This design was run with modified .lib files in place of the original ASAP7 PDK's. Gate delays, capacitances and power were changed (see the excerpt below), so these are not the results of the original ASAP7. The PDK's .lef, .gds and wire RC files are unchanged.

`src/rtl/ring_pkg.sv`:
```
// ring_pkg: slot-type constants and arbiter state encoding shared by ring stations
// Contents: NULL_SLOT, TOKEN_SLOT, MESSAGE_SLOT slot-type codes; arbState_t FSM states.
package ring_pkg;

    localparam logic [3:0] NULL_SLOT    = 4'd7;
    localparam logic [3:0] TOKEN_SLOT   = 4'd1;
    localparam logic [3:0] MESSAGE_SLOT = 4'd8;

    typedef enum logic [1:0] {IDLE, WAIT_TRAIN, SEND} arbState_t;

endpackage

```
`src/rtl/ring_slot_arbiter_if.sv`:
```
// ring_slot_arbiter_if: ring and requester signals of one ring slot arbiter
// Ring side: RingIn/SlotTypeIn/SrcDestIn in; arbRingOut/arbSlotTypeOut/arbSrcDestOut/arbDriveRing out.
// Requester side: req/reqLen/reqDest/reqData in; pop/done/grant out (per requester, N wide).
// master = the arbiter, slave = ring input plus the requesters.
interface ring_slot_arbiter_if #(parameter int N = 3);

    logic [31:0]     RingIn;
    logic [3:0]      SlotTypeIn;
    logic [3:0]      SrcDestIn;
    logic [N-1:0]    req;
    logic [6*N-1:0]  reqLen;
    logic [4*N-1:0]  reqDest;
    logic [32*N-1:0] reqData;
    logic [N-1:0]    pop;
    logic [N-1:0]    done;
    logic [N-1:0]    grant;
    logic [31:0]     arbRingOut;
    logic [3:0]      arbSlotTypeOut;
    logic [3:0]      arbSrcDestOut;
    logic            arbDriveRing;

    modport master (
        input  RingIn, SlotTypeIn, SrcDestIn, req, reqLen, reqDest, reqData,
        output pop, done, grant, arbRingOut, arbSlotTypeOut, arbSrcDestOut, arbDriveRing
    );

    modport slave (
        output RingIn, SlotTypeIn, SrcDestIn, req, reqLen, reqDest, reqData,
        input  pop, done, grant, arbRingOut, arbSlotTypeOut, arbSrcDestOut, arbDriveRing
    );

endinterface

```
`src/rtl/ring_slot_arbiter_rr_pick.sv`:
```
// rr_pick: N-wide round-robin select, first requester strictly after ptr (wrapping)
// Ports: req (N) and ptr (index of last winner) in; winner (one-hot), index, valid out.
module rr_pick #(
    parameter int N  = 3,
    parameter int IW = $clog2(N)
) (
    input  logic [N-1:0]  req,
    input  logic [IW-1:0] ptr,
    output logic [N-1:0]  winner,
    output logic [IW-1:0] index,
    output logic          valid
);

    logic [IW-1:0] j;

    always_comb begin
        index = '0;
        valid = 1'b0;
        j     = '0;
        for (int k = 1; k <= N; k++) begin
            j = IW'((int'(ptr) + k) % N);
            if (!valid && req[j]) begin
                valid = 1'b1;
                index = j;
            end
        end
        winner = valid ? (N'(1) << index) : '0;
    end

endmodule

```
`src/rtl/ring_slot_arbiter.sv`:
```
// ring_slot_arbiter: shares this core's ring transmit port among N senders, one burst per token
// Ports: clock, reset (sync, active-high), whichCore (reserved, unused),
//        bus (ring_slot_arbiter_if.master: ring in/out plus per-requester req/len/dest/data, pop/done/grant).
module ring_slot_arbiter
    import ring_pkg::*;
#(
    parameter int N = 3
) (
    input  logic       clock,
    input  logic       reset,
    input  logic [3:0] whichCore,
    ring_slot_arbiter_if.master bus
);

    localparam int IW = $clog2(N);

    arbState_t     state, nextState;
    logic [IW-1:0] rrPtr, winReg, pickIdx;
    logic [N-1:0]  pickHot, grantReg, winHot;
    logic          pickValid, tokenGrant, lastWord;
    logic [7:0]    trainCnt;
    logic [6:0]    wordCnt;
    logic [3:0]    destReg;
    logic [8:0]    newCount;
    logic          unusedWhichCore;

    assign unusedWhichCore = ^whichCore;

    rr_pick #(.N(N)) picker (
        .req    (bus.req),
        .ptr    (rrPtr),
        .winner (pickHot),
        .index  (pickIdx),
        .valid  (pickValid)
    );

    // 9-bit sum so a train that would exceed 255 slots is detected and refused
    assign newCount   = {1'b0, bus.RingIn[7:0]} + {3'b0, bus.reqLen[int'(pickIdx)*6 +: 6]} + 9'd1;
    assign tokenGrant = state == IDLE && bus.SlotTypeIn == TOKEN_SLOT && pickValid && !newCount[8];
    assign lastWord   = state == SEND && wordCnt == 7'd1;
    assign winHot     = N'(1) << winReg;
    assign bus.grant  = grantReg | (tokenGrant ? pickHot : '0);

    always_comb begin
        nextState          = state;
        bus.arbRingOut     = bus.RingIn;
        bus.arbSlotTypeOut = bus.SlotTypeIn;
        bus.arbSrcDestOut  = bus.SrcDestIn;
        bus.arbDriveRing   = 1'b0;
        bus.pop            = '0;
        bus.done           = '0;
        case (state)
            IDLE: begin
                if (tokenGrant) begin
                    bus.arbRingOut   = {bus.RingIn[31:8], newCount[7:0]};
                    bus.arbDriveRing = 1'b1;
                    nextState        = bus.RingIn[7:0] == 8'd0 ? SEND : WAIT_TRAIN;
                end
            end
            WAIT_TRAIN: nextState = trainCnt == 8'd1 ? SEND : WAIT_TRAIN;
            SEND: begin
                bus.arbRingOut     = bus.reqData[int'(winReg)*32 +: 32];
                bus.arbSlotTypeOut = MESSAGE_SLOT;
                bus.arbSrcDestOut  = destReg;
                bus.arbDriveRing   = 1'b1;
                bus.pop            = winHot;
                bus.done           = lastWord ? winHot : '0;
                nextState          = lastWord ? IDLE : SEND;
            end
            default: nextState = IDLE;
        endcase
    end

    always_ff @(posedge clock) begin
        if (reset) begin
            state    <= IDLE;
            rrPtr    <= IW'(N - 1);
            winReg   <= '0;
            grantReg <= '0;
            trainCnt <= '0;
            wordCnt  <= '0;
            destReg  <= '0;
        end else begin
            state <= nextState;
            if (tokenGrant) begin
                winReg   <= pickIdx;
                rrPtr    <= pickIdx;
                grantReg <= pickHot;
                trainCnt <= bus.RingIn[7:0];
                wordCnt  <= {1'b0, bus.reqLen[int'(pickIdx)*6 +: 6]} + 7'd1;
                destReg  <= bus.reqDest[int'(pickIdx)*4 +: 4];
            end else if (state == WAIT_TRAIN) begin
                trainCnt <= trainCnt - 8'd1;
            end else if (state == SEND) begin
                wordCnt  <= wordCnt - 7'd1;
                grantReg <= lastWord ? '0 : grantReg;
            end
        end
    end

endmodule
```
`src/flat_wrapper.sv`:
```
// flat-port wrapper written by rule: the top's interface ports become plain ports
module ring_slot_arbiter_flat import ring_pkg::*;
#(
    parameter int N = 3
)
  (clock, reset, whichCore, bus_RingIn, bus_SlotTypeIn, bus_SrcDestIn, bus_req, bus_reqLen, bus_reqDest, bus_reqData, bus_pop, bus_done, bus_grant, bus_arbRingOut, bus_arbSlotTypeOut, bus_arbSrcDestOut, bus_arbDriveRing);
  ring_slot_arbiter_if #(.N(N)) bus_i ();
  input  logic clock;
  input  logic reset;
  input  logic [3:0] whichCore;
  input wire logic [$bits(bus_i.RingIn)-1:0] bus_RingIn;
  input wire logic [$bits(bus_i.SlotTypeIn)-1:0] bus_SlotTypeIn;
  input wire logic [$bits(bus_i.SrcDestIn)-1:0] bus_SrcDestIn;
  input wire logic [$bits(bus_i.req)-1:0] bus_req;
  input wire logic [$bits(bus_i.reqLen)-1:0] bus_reqLen;
  input wire logic [$bits(bus_i.reqDest)-1:0] bus_reqDest;
  input wire logic [$bits(bus_i.reqData)-1:0] bus_reqData;
  output wire logic [$bits(bus_i.pop)-1:0] bus_pop;
  output wire logic [$bits(bus_i.done)-1:0] bus_done;
  output wire logic [$bits(bus_i.grant)-1:0] bus_grant;
  output wire logic [$bits(bus_i.arbRingOut)-1:0] bus_arbRingOut;
  output wire logic [$bits(bus_i.arbSlotTypeOut)-1:0] bus_arbSlotTypeOut;
  output wire logic [$bits(bus_i.arbSrcDestOut)-1:0] bus_arbSrcDestOut;
  output wire logic [$bits(bus_i.arbDriveRing)-1:0] bus_arbDriveRing;
  assign bus_i.RingIn = bus_RingIn;
  assign bus_i.SlotTypeIn = bus_SlotTypeIn;
  assign bus_i.SrcDestIn = bus_SrcDestIn;
  assign bus_i.req = bus_req;
  assign bus_i.reqLen = bus_reqLen;
  assign bus_i.reqDest = bus_reqDest;
  assign bus_i.reqData = bus_reqData;
  assign bus_pop = bus_i.pop;
  assign bus_done = bus_i.done;
  assign bus_grant = bus_i.grant;
  assign bus_arbRingOut = bus_i.arbRingOut;
  assign bus_arbSlotTypeOut = bus_i.arbSlotTypeOut;
  assign bus_arbSrcDestOut = bus_i.arbSrcDestOut;
  assign bus_arbDriveRing = bus_i.arbDriveRing;
  ring_slot_arbiter #(.N(N)) u_core (.clock(clock), .reset(reset), .whichCore(whichCore), .bus(bus_i));
endmodule
```
`config.mk`:
```
export PLATFORM = asap7
export DESIGN_NAME = ring_slot_arbiter_flat
export DESIGN_NICKNAME = d
export VERILOG_FILES = /design/src/rtl/ring_pkg.sv /design/src/rtl/ring_slot_arbiter_if.sv /design/src/rtl/ring_slot_arbiter_rr_pick.sv /design/src/rtl/ring_slot_arbiter.sv /design/src/flat_wrapper.sv
export SDC_FILE = /design/constraint.sdc
export NUM_CORES = 1
export LEC_CHECK = 0
export BC_NLDM_LIB_FILES = /design/modified/asap7sc7p5t_AO_RVT_FF_nldm_211120.lib /design/modified/asap7sc7p5t_INVBUF_RVT_FF_nldm_220122.lib /design/modified/asap7sc7p5t_OA_RVT_FF_nldm_211120.lib /design/modified/asap7sc7p5t_SIMPLE_RVT_FF_nldm_211120.lib /design/modified/asap7sc7p5t_SEQ_RVT_FF_nldm_220123.lib
export BUFFER_PORTS_ARGS = -buffer_cell BUFx2_ASAP7_75t_R
export CAP_MARGIN = 25
export CORE_ASPECT_RATIO = 0.6
export CORE_MARGIN = 2
export CORE_UTILIZATION = 47
export CORNER = BC
export DETAILED_ROUTE_END_ITERATION = 6
export GPL_TIMING_DRIVEN = 1
export PLACE_DENSITY = 0.83
export SYNTH_ARGS = -nofsm -noshare
export SYNTH_HDL_FRONTEND = slang
export SYNTH_HIERARCHICAL = 1
export SYNTH_MINIMUM_KEEP_SIZE = 0
export SYNTH_SLANG_ARGS = --single-unit
```
`constraint.sdc`:
```
# times in ps, capacitances in fF
create_clock -name clock -period 767 [get_ports clock]
set_input_delay 0 -clock clock [delete_from_list [all_inputs] [get_ports clock]]
set_output_delay 0 -clock clock [all_outputs]
set_load 5 [all_outputs]
```
`asap7_excerpts/config.mk`:
```
# From asap7/config.mk (excerpt)
# A value set with ?= is a default, which the design's own settings replace.
export DONT_USE_CELLS          = *x1p*_ASAP7* *xp*_ASAP7*
export DONT_USE_CELLS          += SDF* ICG*
export IO_PLACER_H             ?= M4
export IO_PLACER_V             ?= M5
export PLACE_DENSITY ?= 0.60
export MIN_ROUTING_LAYER       ?= M2
export MIN_CLK_ROUTING_LAYER   ?= M4
export MAX_ROUTING_LAYER       ?= M7
```
`asap7_excerpts/tech.lef`:
```
# From asap7/lef/asap7_tech_1x_201209.lef (excerpt)
LAYER M2
  TYPE ROUTING ;
  DIRECTION HORIZONTAL ;
  WIDTH 0.018 ;
  PITCH 0.045 0.036 ;
END M2
LAYER M3
  TYPE ROUTING ;
  DIRECTION VERTICAL ;
  PITCH 0.036 ;
  WIDTH 0.018 ;
END M3
LAYER M4
  TYPE ROUTING ;
  DIRECTION HORIZONTAL ;
  PITCH 0.048 ;
  WIDTH 0.024 ;
END M4
LAYER M5
  TYPE ROUTING ;
  DIRECTION VERTICAL ;
  PITCH 0.048 ;
  WIDTH 0.024 ;
END M5
LAYER M6
  TYPE ROUTING ;
  DIRECTION HORIZONTAL ;
  PITCH 0.064 ;
  WIDTH 0.032 ;
END M6
LAYER M7
  TYPE ROUTING ;
  DIRECTION VERTICAL ;
  PITCH 0.064 ;
  WIDTH 0.032 ;
  TYPE ROUTING ;
  DIRECTION VERTICAL ;
END M7
# From asap7/lef/asap7sc7p5t_28_R_1x_220121a.lef (excerpt)
SITE asap7sc7p5t
  CLASS CORE ;
  SIZE 0.054 BY 0.270 ;
END asap7sc7p5t
```
`asap7_excerpts/setRC.tcl`:
```
# From asap7/setRC.tcl (excerpt)
# kohm/um and fF/um, for estimates until the routed wires are extracted.
set_layer_rc -layer M2 -resistance 4.62311E-02 -capacitance 1.84542E-01
set_layer_rc -layer M3 -resistance 3.63251E-02 -capacitance 1.53955E-01
set_layer_rc -layer M4 -resistance 2.03083E-02 -capacitance 1.89434E-01
set_layer_rc -layer M5 -resistance 1.93005E-02 -capacitance 1.71593E-01
set_layer_rc -layer M6 -resistance 1.18619E-02 -capacitance 1.76146E-01
set_layer_rc -layer M7 -resistance 1.25311E-02 -capacitance 1.47030E-01
set_wire_rc -signal -resistance 3.23151E-02 -capacitance 1.73323E-01
set_wire_rc -clock -resistance 5.13971E-02 -capacitance 1.44549E-01
```
`asap7_excerpts/modified/cells.lib`:
```
/* Modified .lib (not the original ASAP7 values) */
/* An excerpt, not the whole library; the values are the modified ones that the flow read. Cells:
   for some kinds of gate, the type with the most total area after synthesis. Some cells of the
   worst setup path after synthesis are included. Some of that path's arcs have their delay table,
   with only the index points near the path's slews and loads. Of an arc's conditions, only those
   that set its delay on the path are kept. The other tables are samples, cut to their first index
   points. All files have the units and conditions of the first. Everything else is left out. */
/* /design/modified/asap7sc7p5t_AO_RVT_FF_nldm_211120.lib (modified) */
library (asap7sc7p5t_AO_RVT_FF_nldm_211120) {
  delay_model : table_lookup;
  capacitive_load_unit (1,ff);
  leakage_power_unit : "1pW";
  time_unit : "1ps";
  voltage_unit : "1V";
  nom_voltage : 0.77;
  lu_table_template (delay_template_7x7_x1) {
    variable_1 : input_net_transition;
    variable_2 : total_output_net_capacitance;
  }
  power_lut_template (power_template_7x7_x1) {
    variable_1 : input_transition_time;
    variable_2 : total_output_net_capacitance;
  }
  cell (AO21x1_ASAP7_75t_R) {
    area : 0.08748;
    leakage_power () {
      value : 30.3456;
    }
    pin (Y) {
      direction : output;
      function : "(A1 * A2) + (B)";
      internal_power () {
        related_pin : "B";
        when : "(!A1 * !A2)";
        rise_power (power_template_7x7_x1) {
          index_1 ("5, 10, 20");
          index_2 ("0.72, 1.44, 2.88");
          values ( \
            "0.115844, 0.121293, 0.12602", \
            "0.110281, 0.114766, 0.119658", \
            "0.107024, 0.111089, 0.116256" \
          );
        }
      }
    }
    pin (A1) {
      direction : input;
      capacitance : 0.551807;
    }
    pin (A2) {
      direction : input;
      capacitance : 0.564414;
    }
    pin (B) {
      direction : input;
      capacitance : 0.564672;
    }
  }
  cell (AO21x2_ASAP7_75t_R) {
    area : 0.10206;
    pin (Y) {
      direction : output;
      function : "(A1 * A2) + (B)";
      timing () {
        related_pin : "A1";
        timing_sense : positive_unate;
        timing_type : combinational;
        cell_fall (delay_template_7x7_x1) {
          index_1 ("10, 20");
          index_2 ("2.88, 5.76");
          values ( \
            "22.849, 27.2657", \
            "26.2107, 30.6096" \
          );
        }
      }
    }
    pin (A1) {
      direction : input;
      capacitance : 0.551475;
    }
    pin (A2) {
      direction : input;
      capacitance : 0.565647;
    }
    pin (B) {
      direction : input;
      capacitance : 0.565872;
    }
  }
}
/* /design/modified/asap7sc7p5t_INVBUF_RVT_FF_nldm_220122.lib (modified) */
library (asap7sc7p5t_INVBUF_RVT_FF_nldm_211120) {
  lu_table_template (delay_template_7x7_x1) {
    variable_1 : input_net_transition;
    variable_2 : total_output_net_capacitance;
  }
  cell (BUFx2_ASAP7_75t_R) {
    area : 0.0729;
    leakage_power () {
      value : 66.9735;
    }
    pin (Y) {
      direction : output;
      function : "A";
    }
    pin (A) {
      direction : input;
      capacitance : 0.41547;
    }
  }
  cell (BUFx4f_ASAP7_75t_R) {
    area : 0.11664;
    pin (Y) {
      direction : output;
      function : "A";
      timing () {
        related_pin : "A";
        timing_sense : positive_unate;
        timing_type : combinational;
        cell_rise (delay_template_7x7_x1) {
          index_1 ("5, 10, 20");
          index_2 ("2.88, 5.76, 11.52, 23.04");
          values ( \
            "16.9092, 20.1052, 25.7009, 36.4147", \
            "19.0098, 22.1543, 27.7911, 38.4986", \
            "22.6235, 25.7766, 31.3886, 42.0582" \
          );
        }
      }
    }
    pin (A) {
      direction : input;
      capacitance : 0.784764;
    }
  }
  cell (INVx1_ASAP7_75t_R) {
    area : 0.04374;
    leakage_power () {
      value : 13.0465;
    }
    pin (Y) {
      direction : output;
      function : "!A";
      timing () {
        related_pin : "A";
        timing_sense : negative_unate;
        timing_type : combinational;
        cell_rise (delay_template_7x7_x1) {
          index_1 ("10, 20, 40, 80");
          index_2 ("0.72, 1.44, 2.88, 5.76");
          values ( \
            "10.3825, 13.7727, 19.7635, 31.6948", \
            "13.6376, 18.1407, 25.2367, 37.1743", \
            "18.1847, 24.1563, 33.6619, 48.0555", \
            "24.4416, 32.6406, 45.3118, 64.6892" \
          );
        }
      }
    }
    pin (A) {
      direction : input;
      capacitance : 0.608507;
    }
  }
}
/* /design/modified/asap7sc7p5t_OA_RVT_FF_nldm_211120.lib (modified) */
library (asap7sc7p5t_OA_RVT_FF_nldm_211120) {
  lu_table_template (delay_template_7x7_x1) {
    variable_1 : input_net_transition;
    variable_2 : total_output_net_capacitance;
  }
  cell (OA21x2_ASAP7_75t_R) {
    area : 0.10206;
    leakage_power () {
      value : 46.1733;
    }
    pin (Y) {
      direction : output;
      function : "(A1 * B) + (A2 * B)";
      timing () {
        related_pin : "A2";
        timing_sense : positive_unate;
        timing_type : combinational;
        cell_fall (delay_template_7x7_x1) {
          index_1 ("10, 20");
          index_2 ("1.44, 2.88");
          values ( \
            "30.7237, 34.8128", \
            "35.7635, 39.8724" \
          );
        }
      }
    }
    pin (A1) {
      direction : input;
      capacitance : 0.488502;
    }
    pin (A2) {
      direction : input;
      capacitance : 0.512307;
    }
    pin (B) {
      direction : input;
      capacitance : 0.502694;
    }
  }
}
/* /design/modified/asap7sc7p5t_SIMPLE_RVT_FF_nldm_211120.lib (modified) */
library (asap7sc7p5t_SIMPLE_RVT_FF_nldm_250407) {
  lu_table_template (delay_template_7x7) {
    variable_1 : input_net_transition;
    variable_2 : total_output_net_capacitance;
  }
  power_lut_template (power_template_7x7) {
    variable_1 : input_transition_time;
    variable_2 : total_output_net_capacitance;
  }
  cell (AND2x2_ASAP7_75t_R) {
    area : 0.08748;
    cell_leakage_power : 65.8004;
    leakage_power () {
      value : 65.8004;
    }
    pin (Y) {
      direction : output;
      function : "(A * B)";
      timing () {
        related_pin : "B";
        timing_sense : positive_unate;
        timing_type : combinational;
        cell_rise (delay_template_7x7) {
          index_1 ("5, 10, 20, 40");
          index_2 ("1.44, 2.88, 5.76");
          values ( \
            "13.3884, 15.6989, 19.6715", \
            "14.7268, 17.0273, 21.0122", \
            "17.1801, 19.4793, 23.4832", \
            "20.424, 22.7697, 26.8201" \
          );
        }
      }
      internal_power () {
        related_pin : "B";
        rise_power (power_template_7x7) {
          index_1 ("5, 10");
          index_2 ("1.44, 2.88");
          values ( \
            "0.519727, 0.537082", \
            "0.511868, 0.527038" \
          );
        }
      }
    }
    pin (A) {
      direction : input;
      capacitance : 0.424145;
    }
    pin (B) {
      direction : input;
      capacitance : 0.432758;
    }
  }
  cell (FAx1_ASAP7_75t_R) {
    area : 0.20412;
    cell_leakage_power : 95.9838;
    leakage_power () {
      value : 95.9838;
    }
    pin (CON) {
      direction : output;
      function : "(!A * !B) + (!A * !CI) + (!B * !CI)";
      timing () {
        related_pin : "CI";
        timing_sense : negative_unate;
        timing_type : combinational;
        when : "(!A * B)";
        cell_rise (delay_template_7x7) {
          index_1 ("10, 20");
          index_2 ("1.44, 2.88, 5.76, 11.52");
          values ( \
            "19.5598, 27.4904, 43.0725, 73.9884", \
            "22.7466, 30.6854, 46.3244, 77.3338" \
          );
        }
      }
    }
    pin (SN) {
      direction : output;
      function : "(A * B * !CI) + (A * !B * CI) + (!A * B * CI) + (!A * !B * !CI)";
    }
    pin (A) {
      direction : input;
      capacitance : 1.79809;
    }
    pin (B) {
      direction : input;
      capacitance : 1.97294;
    }
    pin (CI) {
      direction : input;
      capacitance : 1.45314;
    }
  }
  cell (NAND2x1_ASAP7_75t_R) {
    area : 0.08748;
    cell_leakage_power : 49.6555;
    leakage_power () {
      value : 49.6555;
    }
    pin (Y) {
      direction : output;
      function : "(!A) + (!B)";
      timing () {
        related_pin : "A";
        timing_sense : negative_unate;
        timing_type : combinational;
        cell_rise (delay_template_7x7) {
          index_1 ("5, 10");
          index_2 ("0.72, 1.44");
          values ( \
            "10.0039, 12.5868", \
            "12.1182, 14.7166" \
          );
        }
      }
    }
    pin (A) {
      direction : input;
      capacitance : 0.960292;
    }
    pin (B) {
      direction : input;
      capacitance : 0.961689;
    }
  }
  cell (NOR2x1_ASAP7_75t_R) {
    area : 0.08748;
    cell_leakage_power : 24.7714;
    leakage_power () {
      value : 24.7714;
    }
    pin (Y) {
      direction : output;
      function : "(!A * !B)";
      timing () {
        related_pin : "B";
        timing_sense : negative_unate;
        timing_type : combinational;
        cell_fall (delay_template_7x7) {
          index_1 ("20, 40");
          index_2 ("1.44, 2.88");
          values ( \
            "13.2547, 18.1079", \
            "16.8396, 23.2086" \
          );
        }
      }
    }
    pin (A) {
      direction : input;
      capacitance : 0.947813;
    }
    pin (B) {
      direction : input;
      capacitance : 0.960645;
    }
  }
  cell (OR3x1_ASAP7_75t_R) {
    area : 0.08748;
    cell_leakage_power : 27.6665;
    leakage_power () {
      value : 27.6665;
    }
    pin (Y) {
      direction : output;
      function : "(A) + (B) + (C)";
    }
    pin (A) {
      direction : input;
      capacitance : 0.483734;
    }
    pin (B) {
      direction : input;
      capacitance : 0.453758;
    }
    pin (C) {
      direction : input;
      capacitance : 0.478238;
    }
  }
  cell (OR3x2_ASAP7_75t_R) {
    area : 0.10206;
    pin (Y) {
      direction : output;
      function : "(A) + (B) + (C)";
      timing () {
        related_pin : "C";
        timing_sense : positive_unate;
        timing_type : combinational;
        cell_fall (delay_template_7x7) {
          index_1 ("5, 10, 20");
          index_2 ("1.44, 2.88, 5.76, 11.52");
          values ( \
            "25.4053, 28.4461, 33.3504, 41.599", \
            "26.3366, 29.3719, 34.275, 42.5252", \
            "28.1039, 31.1351, 36.0455, 44.2857" \
          );
        }
      }
    }
    pin (A) {
      direction : input;
      capacitance : 0.484383;
    }
    pin (B) {
      direction : input;
      capacitance : 0.453719;
    }
    pin (C) {
      direction : input;
      capacitance : 0.476122;
    }
  }
  cell (XNOR2x2_ASAP7_75t_R) {
    area : 0.16038;
    cell_leakage_power : 69.4643;
    leakage_power () {
      value : 69.4643;
    }
    pin (Y) {
      direction : output;
      function : "(A * B) + (!A * !B)";
      timing () {
        related_pin : "A";
        timing_sense : non_unate;
        timing_type : combinational;
        cell_rise (delay_template_7x7) {
          index_1 ("5, 10, 20");
          index_2 ("1.44, 2.88, 5.76");
          values ( \
            "19.0765, 21.1625, 24.9076", \
            "20.1394, 22.2304, 25.9718", \
            "21.9999, 24.0882, 27.8392" \
          );
        }
      }
    }
    pin (A) {
      direction : input;
      capacitance : 1.07142;
    }
    pin (B) {
      direction : input;
      capacitance : 1.0042;
    }
  }
}
/* /design/modified/asap7sc7p5t_SEQ_RVT_FF_nldm_220123.lib (modified) */
library (asap7sc7p5t_SEQ_RVT_FF_nldm_220123) {
  lu_table_template (delay_template_7x7) {
    variable_1 : input_net_transition;
    variable_2 : total_output_net_capacitance;
  }
  power_lut_template (passive_power_template_7x1) {
    variable_1 : input_transition_time;
  }
  cell (DFFHQNx1_ASAP7_75t_R) {
    area : 0.2916;
    leakage_power () {
      value : 106.996;
    }
    pin (QN) {
      direction : output;
      function : "IQN";
      timing () {
        related_pin : "CLK";
        timing_sense : non_unate;
        timing_type : rising_edge;
        cell_fall (delay_template_7x7) {
          index_1 ("5, 10, 20");
          index_2 ("2.88, 5.76, 11.52");
          values ( \
            "44.0594, 53.451, 69.1153", \
            "45.6807, 55.0712, 70.7199", \
            "48.5532, 57.9468, 73.6276" \
          );
        }
      }
    }
    pin (CLK) {
      direction : input;
      capacitance : 0.469809;
      internal_power () {
        when : "(!D * !QN)";
        fall_power (passive_power_template_7x1) {
          index_1 ("5, 10");
          values ( \
            "0.532855, 0.528554" \
          );
        }
      }
    }
    pin (D) {
      direction : input;
      capacitance : 0.559215;
    }
    ff (IQN,IQNN) {
      clocked_on : "CLK";
      next_state : "!D";
    }
  }
}
```
(results with the modified .lib)
== Cells and area after synthesis, for the excerpt's cell types ==
Cells by type
  DFFHQNx1: number 27, total area 7.873 µm²
  AND2x2: number 58, total area 5.074 µm²
  AO21x1: number 50, total area 4.374 µm²
  BUFx2: number 41, total area 2.989 µm²
  OA21x2: number 28, total area 2.858 µm²
  XNOR2x2: number 13, total area 2.085 µm²
  NAND2x1: number 23, total area 2.012 µm²
  OR3x1: number 16, total area 1.400 µm²
  INVx1: number 30, total area 1.312 µm²
  NOR2x1: number 12, total area 1.050 µm²
  FAx1: number 2, total area 0.408 µm²
  BUFx4f: number 1, total area 0.117 µm²
  AO21x2: number 1, total area 0.102 µm²
  OR3x2: number 1, total area 0.102 µm²
  other types (27): number 149, total area 18.371 µm²
  total: number 452, total area 50.126 µm²

== Worst setup path after synthesis, arc by arc ==
Ideal clock, no wire load.
Launch
  path kind: reg-to-reg
  launch clock arrival: 0.0 ps
Arc by arc
  DFFHQNx1: arc CLK to QN, edge in and out rise to fall, slew at the input 0.0 ps, fanout 7, output load 3.12 fF, cell delay 43.2 ps, output arrival 43.2 ps
  INVx1: arc A to Y, edge in and out fall to rise, slew at the input 27.4 ps, fanout 5, output load 2.37 fF, cell delay 25.5 ps, output arrival 68.7 ps
  BUFx2: arc A to Y, edge in and out rise to rise, slew at the input 32.3 ps, fanout 12, output load 7.54 fF, cell delay 38.7 ps, output arrival 107.4 ps
  OA21x2: arc B to Y, edge in and out rise to rise, slew at the input 35.1 ps, fanout 1, output load 0.87 fF, cell delay 33.6 ps, output arrival 141.0 ps
  AOI211x1: arc A2 to Y, edge in and out rise to fall, slew at the input 12.7 ps, fanout 2, output load 1.37 fF, cell delay 17.7 ps, output arrival 158.7 ps
  BUFx6f: arc A to Y, edge in and out fall to fall, slew at the input 25.2 ps, fanout 7, output load 4.89 fF, cell delay 25.7 ps, output arrival 184.4 ps
  INVx2: arc A to Y, edge in and out fall to rise, slew at the input 11.2 ps, fanout 3, output load 1.80 fF, cell delay 11.1 ps, output arrival 195.6 ps
  BUFx4f: arc A to Y, edge in and out rise to rise, slew at the input 13.1 ps, fanout 10, output load 6.34 fF, cell delay 23.9 ps, output arrival 219.4 ps
  AND2x2: arc B to Y, edge in and out rise to rise, slew at the input 17.4 ps, fanout 8, output load 4.70 fF, cell delay 21.4 ps, output arrival 240.8 ps
  AO22x1: arc A2 to Y, edge in and out rise to rise, slew at the input 16.5 ps, fanout 3, output load 2.42 fF, cell delay 26.5 ps, output arrival 267.3 ps
  NOR2x1: arc B to Y, edge in and out rise to fall, slew at the input 20.3 ps, fanout 2, output load 1.84 fF, cell delay 14.7 ps, output arrival 282.0 ps
  FAx1: arc CI to CON, edge in and out fall to rise, slew at the input 16.6 ps, fanout 3, output load 3.54 fF, cell delay 33.2 ps, output arrival 315.2 ps
  INVx1: arc A to Y, edge in and out rise to fall, slew at the input 59.3 ps, fanout 3, output load 1.58 fF, cell delay 24.1 ps, output arrival 339.3 ps
  OA211x2: arc B to Y, edge in and out fall to fall, slew at the input 31.1 ps, fanout 1, output load 0.45 fF, cell delay 54.1 ps, output arrival 393.3 ps
  OR3x1: arc B to Y, edge in and out fall to fall, slew at the input 14.7 ps, fanout 2, output load 1.28 fF, cell delay 24.2 ps, output arrival 417.6 ps
  OA221x2: arc C to Y, edge in and out fall to fall, slew at the input 11.8 ps, fanout 1, output load 0.48 fF, cell delay 30.4 ps, output arrival 448.0 ps
  OR3x2: arc C to Y, edge in and out fall to fall, slew at the input 13.1 ps, fanout 4, output load 3.25 fF, cell delay 30.5 ps, output arrival 478.5 ps
  AO21x2: arc A1 to Y, edge in and out fall to fall, slew at the input 15.4 ps, fanout 6, output load 4.32 fF, cell delay 26.9 ps, output arrival 505.4 ps
  BUFx6f: arc A to Y, edge in and out fall to fall, slew at the input 16.2 ps, fanout 10, output load 5.04 fF, cell delay 22.6 ps, output arrival 528.0 ps
  OA211x2: arc A2 to Y, edge in and out fall to fall, slew at the input 10.8 ps, fanout 1, output load 0.51 fF, cell delay 37.0 ps, output arrival 565.0 ps
  OA21x2: arc A2 to Y, edge in and out fall to fall, slew at the input 15.0 ps, fanout 1, output load 0.56 fF, cell delay 30.7 ps, output arrival 595.7 ps
End of the path
  data arrival time: 595.7 ps
  data required time: 755.4 ps
  slack: 159.7 ps

(results with the modified .lib)
==> run summary <==
Outcome = complete, no violations
Clock skew = 2.56 ps
DRT Pass-1 Iters = 4
Synth Flop Type = DFFHQNx1
Final core occ = 0.645
Min-delay src = bus_reqDest[9]
Synth-to-Final Area Change = 33.4%
Synth top area share = 0.157
Leakage = 25.5 nW
Core ar. = 104 µm²
Commonest cells after routing, fill and taps aside = 242 x BUFx2, 58 x AND2x2, 50 x AO21x1
Syn_nets = 629
Setup WS pre-CTS = 56.0 ps
Fraction of final layout cells sized beyond drive strength 1 = 0.581
Vias in the first global route = 5104
Max Freq = 1350 MHz
# diodes = 0
Per-cell routed wire length = 2.51 µm
CP max FO = 42
Fin. max-slew vios = 0
Post-Route WL = 1800 µm
Worst Hold Class = in2reg
Placed wire-length estimate = 1480 µm
Fin. Hold Viols = 0
FILL cells = 577
DR vias = 5434
First-pass GRT wire length = 2710 µm
Unrepaired setup endpoints after global routing = false
H-tree Lvls = 1
Final hold slack = 2.71 ps
# rows = 29
Finished Layout Cells = 717
I/O pins = 225
Yosys reg bits = 27
Yosys top cell by area = DFFHQNx1
Normalized max-slew margin = 0.307
Setup violators final = 0
Initial Util = 0.484
Wire length on M4 = 254 µm
Die H = 12.0 µm
Synth top area cells = DFFHQNx1 16%, AND2x2 10%, AO21x1 8.7%
Synth Cell Area = 50.1 µm²
Post-route ant nets = 0
Commonest non-fill, non-tap cell in the layout = BUFx2
CTS buffer count = 3
Die ar. = 208 µm²
Final setup TNS = 0 ps
Sequential area share after synthesis = 0.157
Netlist cell types = 41
Iteration-0 DRC Markers = 142
Final worst setup slack = 27.8 ps
Gr busiest metal = M2
DRC viols = 0
Critical R2R Launch = u_core/rrPtr[0]
Asr flop ratio synth = 0
Crit path kind = reg2out
Tot GR Track Use = 0.0997
Die X = 17.3 µm
Max-Cap Viols = 0
GR Util M3 = 0.176
Root Driver = BUFx4
Synth warn = 34
Critical Path End Type = primary output
Clk slew on worst S/H paths = 31 ps
WL M2 = 569 µm
CP startpoint = u_core/rrPtr[0]
Vias per inst = 7.58
Port Buffers = 220
Insertion delay to the later sink of the worst-skew pair = 57 ps
Largest net degree at the start of global routing = 43
Crit share post-route = 0.964
DP Cell Count = 685
P per Cell Area = 2620 mW/mm²
M4 Track Usage GR = 0.0515
Reg2Reg Setup Slack = 73 ps
GR Layer Usage M2 = 0.196
VDD IR max = 1.13 mV
Worst Path Required = 767 ps
WL M3 = 745 µm
Tmin final = 739 ps
Crit path DAT = 739 ps
Layout Nets = 837
Sink Count = 27
Setup crit start kind = register
Worst-Margin Slew = 222 ps
Routability-driven placement congestion ratio = 0.594
Grt total ovfl = 0
Mapped Cells = 452
Syn_area_per_cell = 0.111 µm²
Clock Tree Buf Depth = 2
TritonCTS clock tree = built
-- final timing paths --
path	endpoint	cells after the start
setup / recovery	bus_arbRingOut[3]	17
hold / removal	u_core/destReg[1]	3
setup reg to reg	u_core/state[1]	16
hold reg to reg	u_core/grantReg[0]	2
-- Yosys cell counts (all sizes together) (2+ instances only) --
master,instances
BUF,47
AND4,3
NOR2,12
AO32,4
INV,34
AND3,24
OA21,28
AO221,30
DFFHQN,27
FA,2
NAND2,23
AND2,58
OR4,4
XNOR2,13
NAND3,3
OA211,13
AO21,51
OR3,17
MAJ,3
AOI21,17
AO222,2
AOI22,3
XOR2,2
AOI221,2
AO22,16
OAI21,6
-- critical path, stage by stage (launching register included) --
cell and delay, ps:
DFFHQNx1 44, INVx1 39, INVx3 24, AO21x1 17, AOI221x1 35, INVx1 85, AO22x1 41, NOR2x1 17
FAx1 38, INVx1 28, OA211x2 58, OR3x1 26, OA221x2 31, OR3x2 31, AO21x2 61, OA21x2 48
OR3x1 21, BUFx2 27
-- routing by layer --
metal / vias to the layer above / share of wire
M4: 173 / 0.14
M3: 511 / 0.41
M7: - / 0
M5: 0 / 0.13
M2: 2704 / 0.32
M6: 0 / 0
M1: 2046 / -
-- kinds of logic (layout without fill, tap and decap cells) --
family | Yosys count | after routing | synth area share
AOI/OAI and AO/OA | 177 | 177 | 0.409
xor gates and xnor gates | 15 | 15 | 0.0480
adders and majority gates | 5 | 5 | 0.0160
buffers and inverters | 81 | 288 | 0.105
DFF | 27 | 27 | 0.157
and+or+nand+nor | 147 | 147 | 0.264
-- cell type report --
type | count | area [µm²] | share of cell area
Clock buffer | 3 | 0.306 | 0.00458
Clock inverter | 1 | 0.0875 | 0.00131
Inverter | 34 | 1.57 | 0.0236
Multi-Input combinational cell | 344 | 37.0 | 0.553
Sequential cell | 27 | 7.87 | 0.118
Tap cell | 58 | 1.69 | 0.0253
Timing Repair Buffer | 250 | 18.3 | 0.274
-- repair_timing --
item | in CTS | in global routing
hold buffers | 22 | 0
hold endpoints to repair | 21 | 0
setup endpoints to repair | 0 | 8
resized for setup | 0 | 1
setup buffers | 0 | 6
-- state kept, by name (all words and copies together), names as in the netlist --
signal / cells
u_core/trainCnt: 8
u_core/wordCnt: 7
u_core/destReg: 4
u_core/grantReg: 3
u_core/rrPtr: 2
u_core/state: 2
u_core/winReg: 1
-- report_power, final --
part | switching (W) | total (W) | leakage (nW) | internal (W)
registers | 0.00000329 | 0.0000453 | 3.12 | 0.0000420
clock network | 0.0000174 | 0.0000281 | 0.202 | 0.0000107
logic | 0.0000441 | 0.000102 | 22.2 | 0.0000577
-- through the flow --
step / total power [W] / area, µm²
after global placement: 0.000143 / 64.3
after global routing: 0.000180 / 66.8
after CTS: 0.000173 / 66.3
final: 0.000175 / 66.8
after detailed placement: 0.000144 / 64.3
after floorplan: 0.000116 / 50.1
Power figures use the tool's default switching activity.
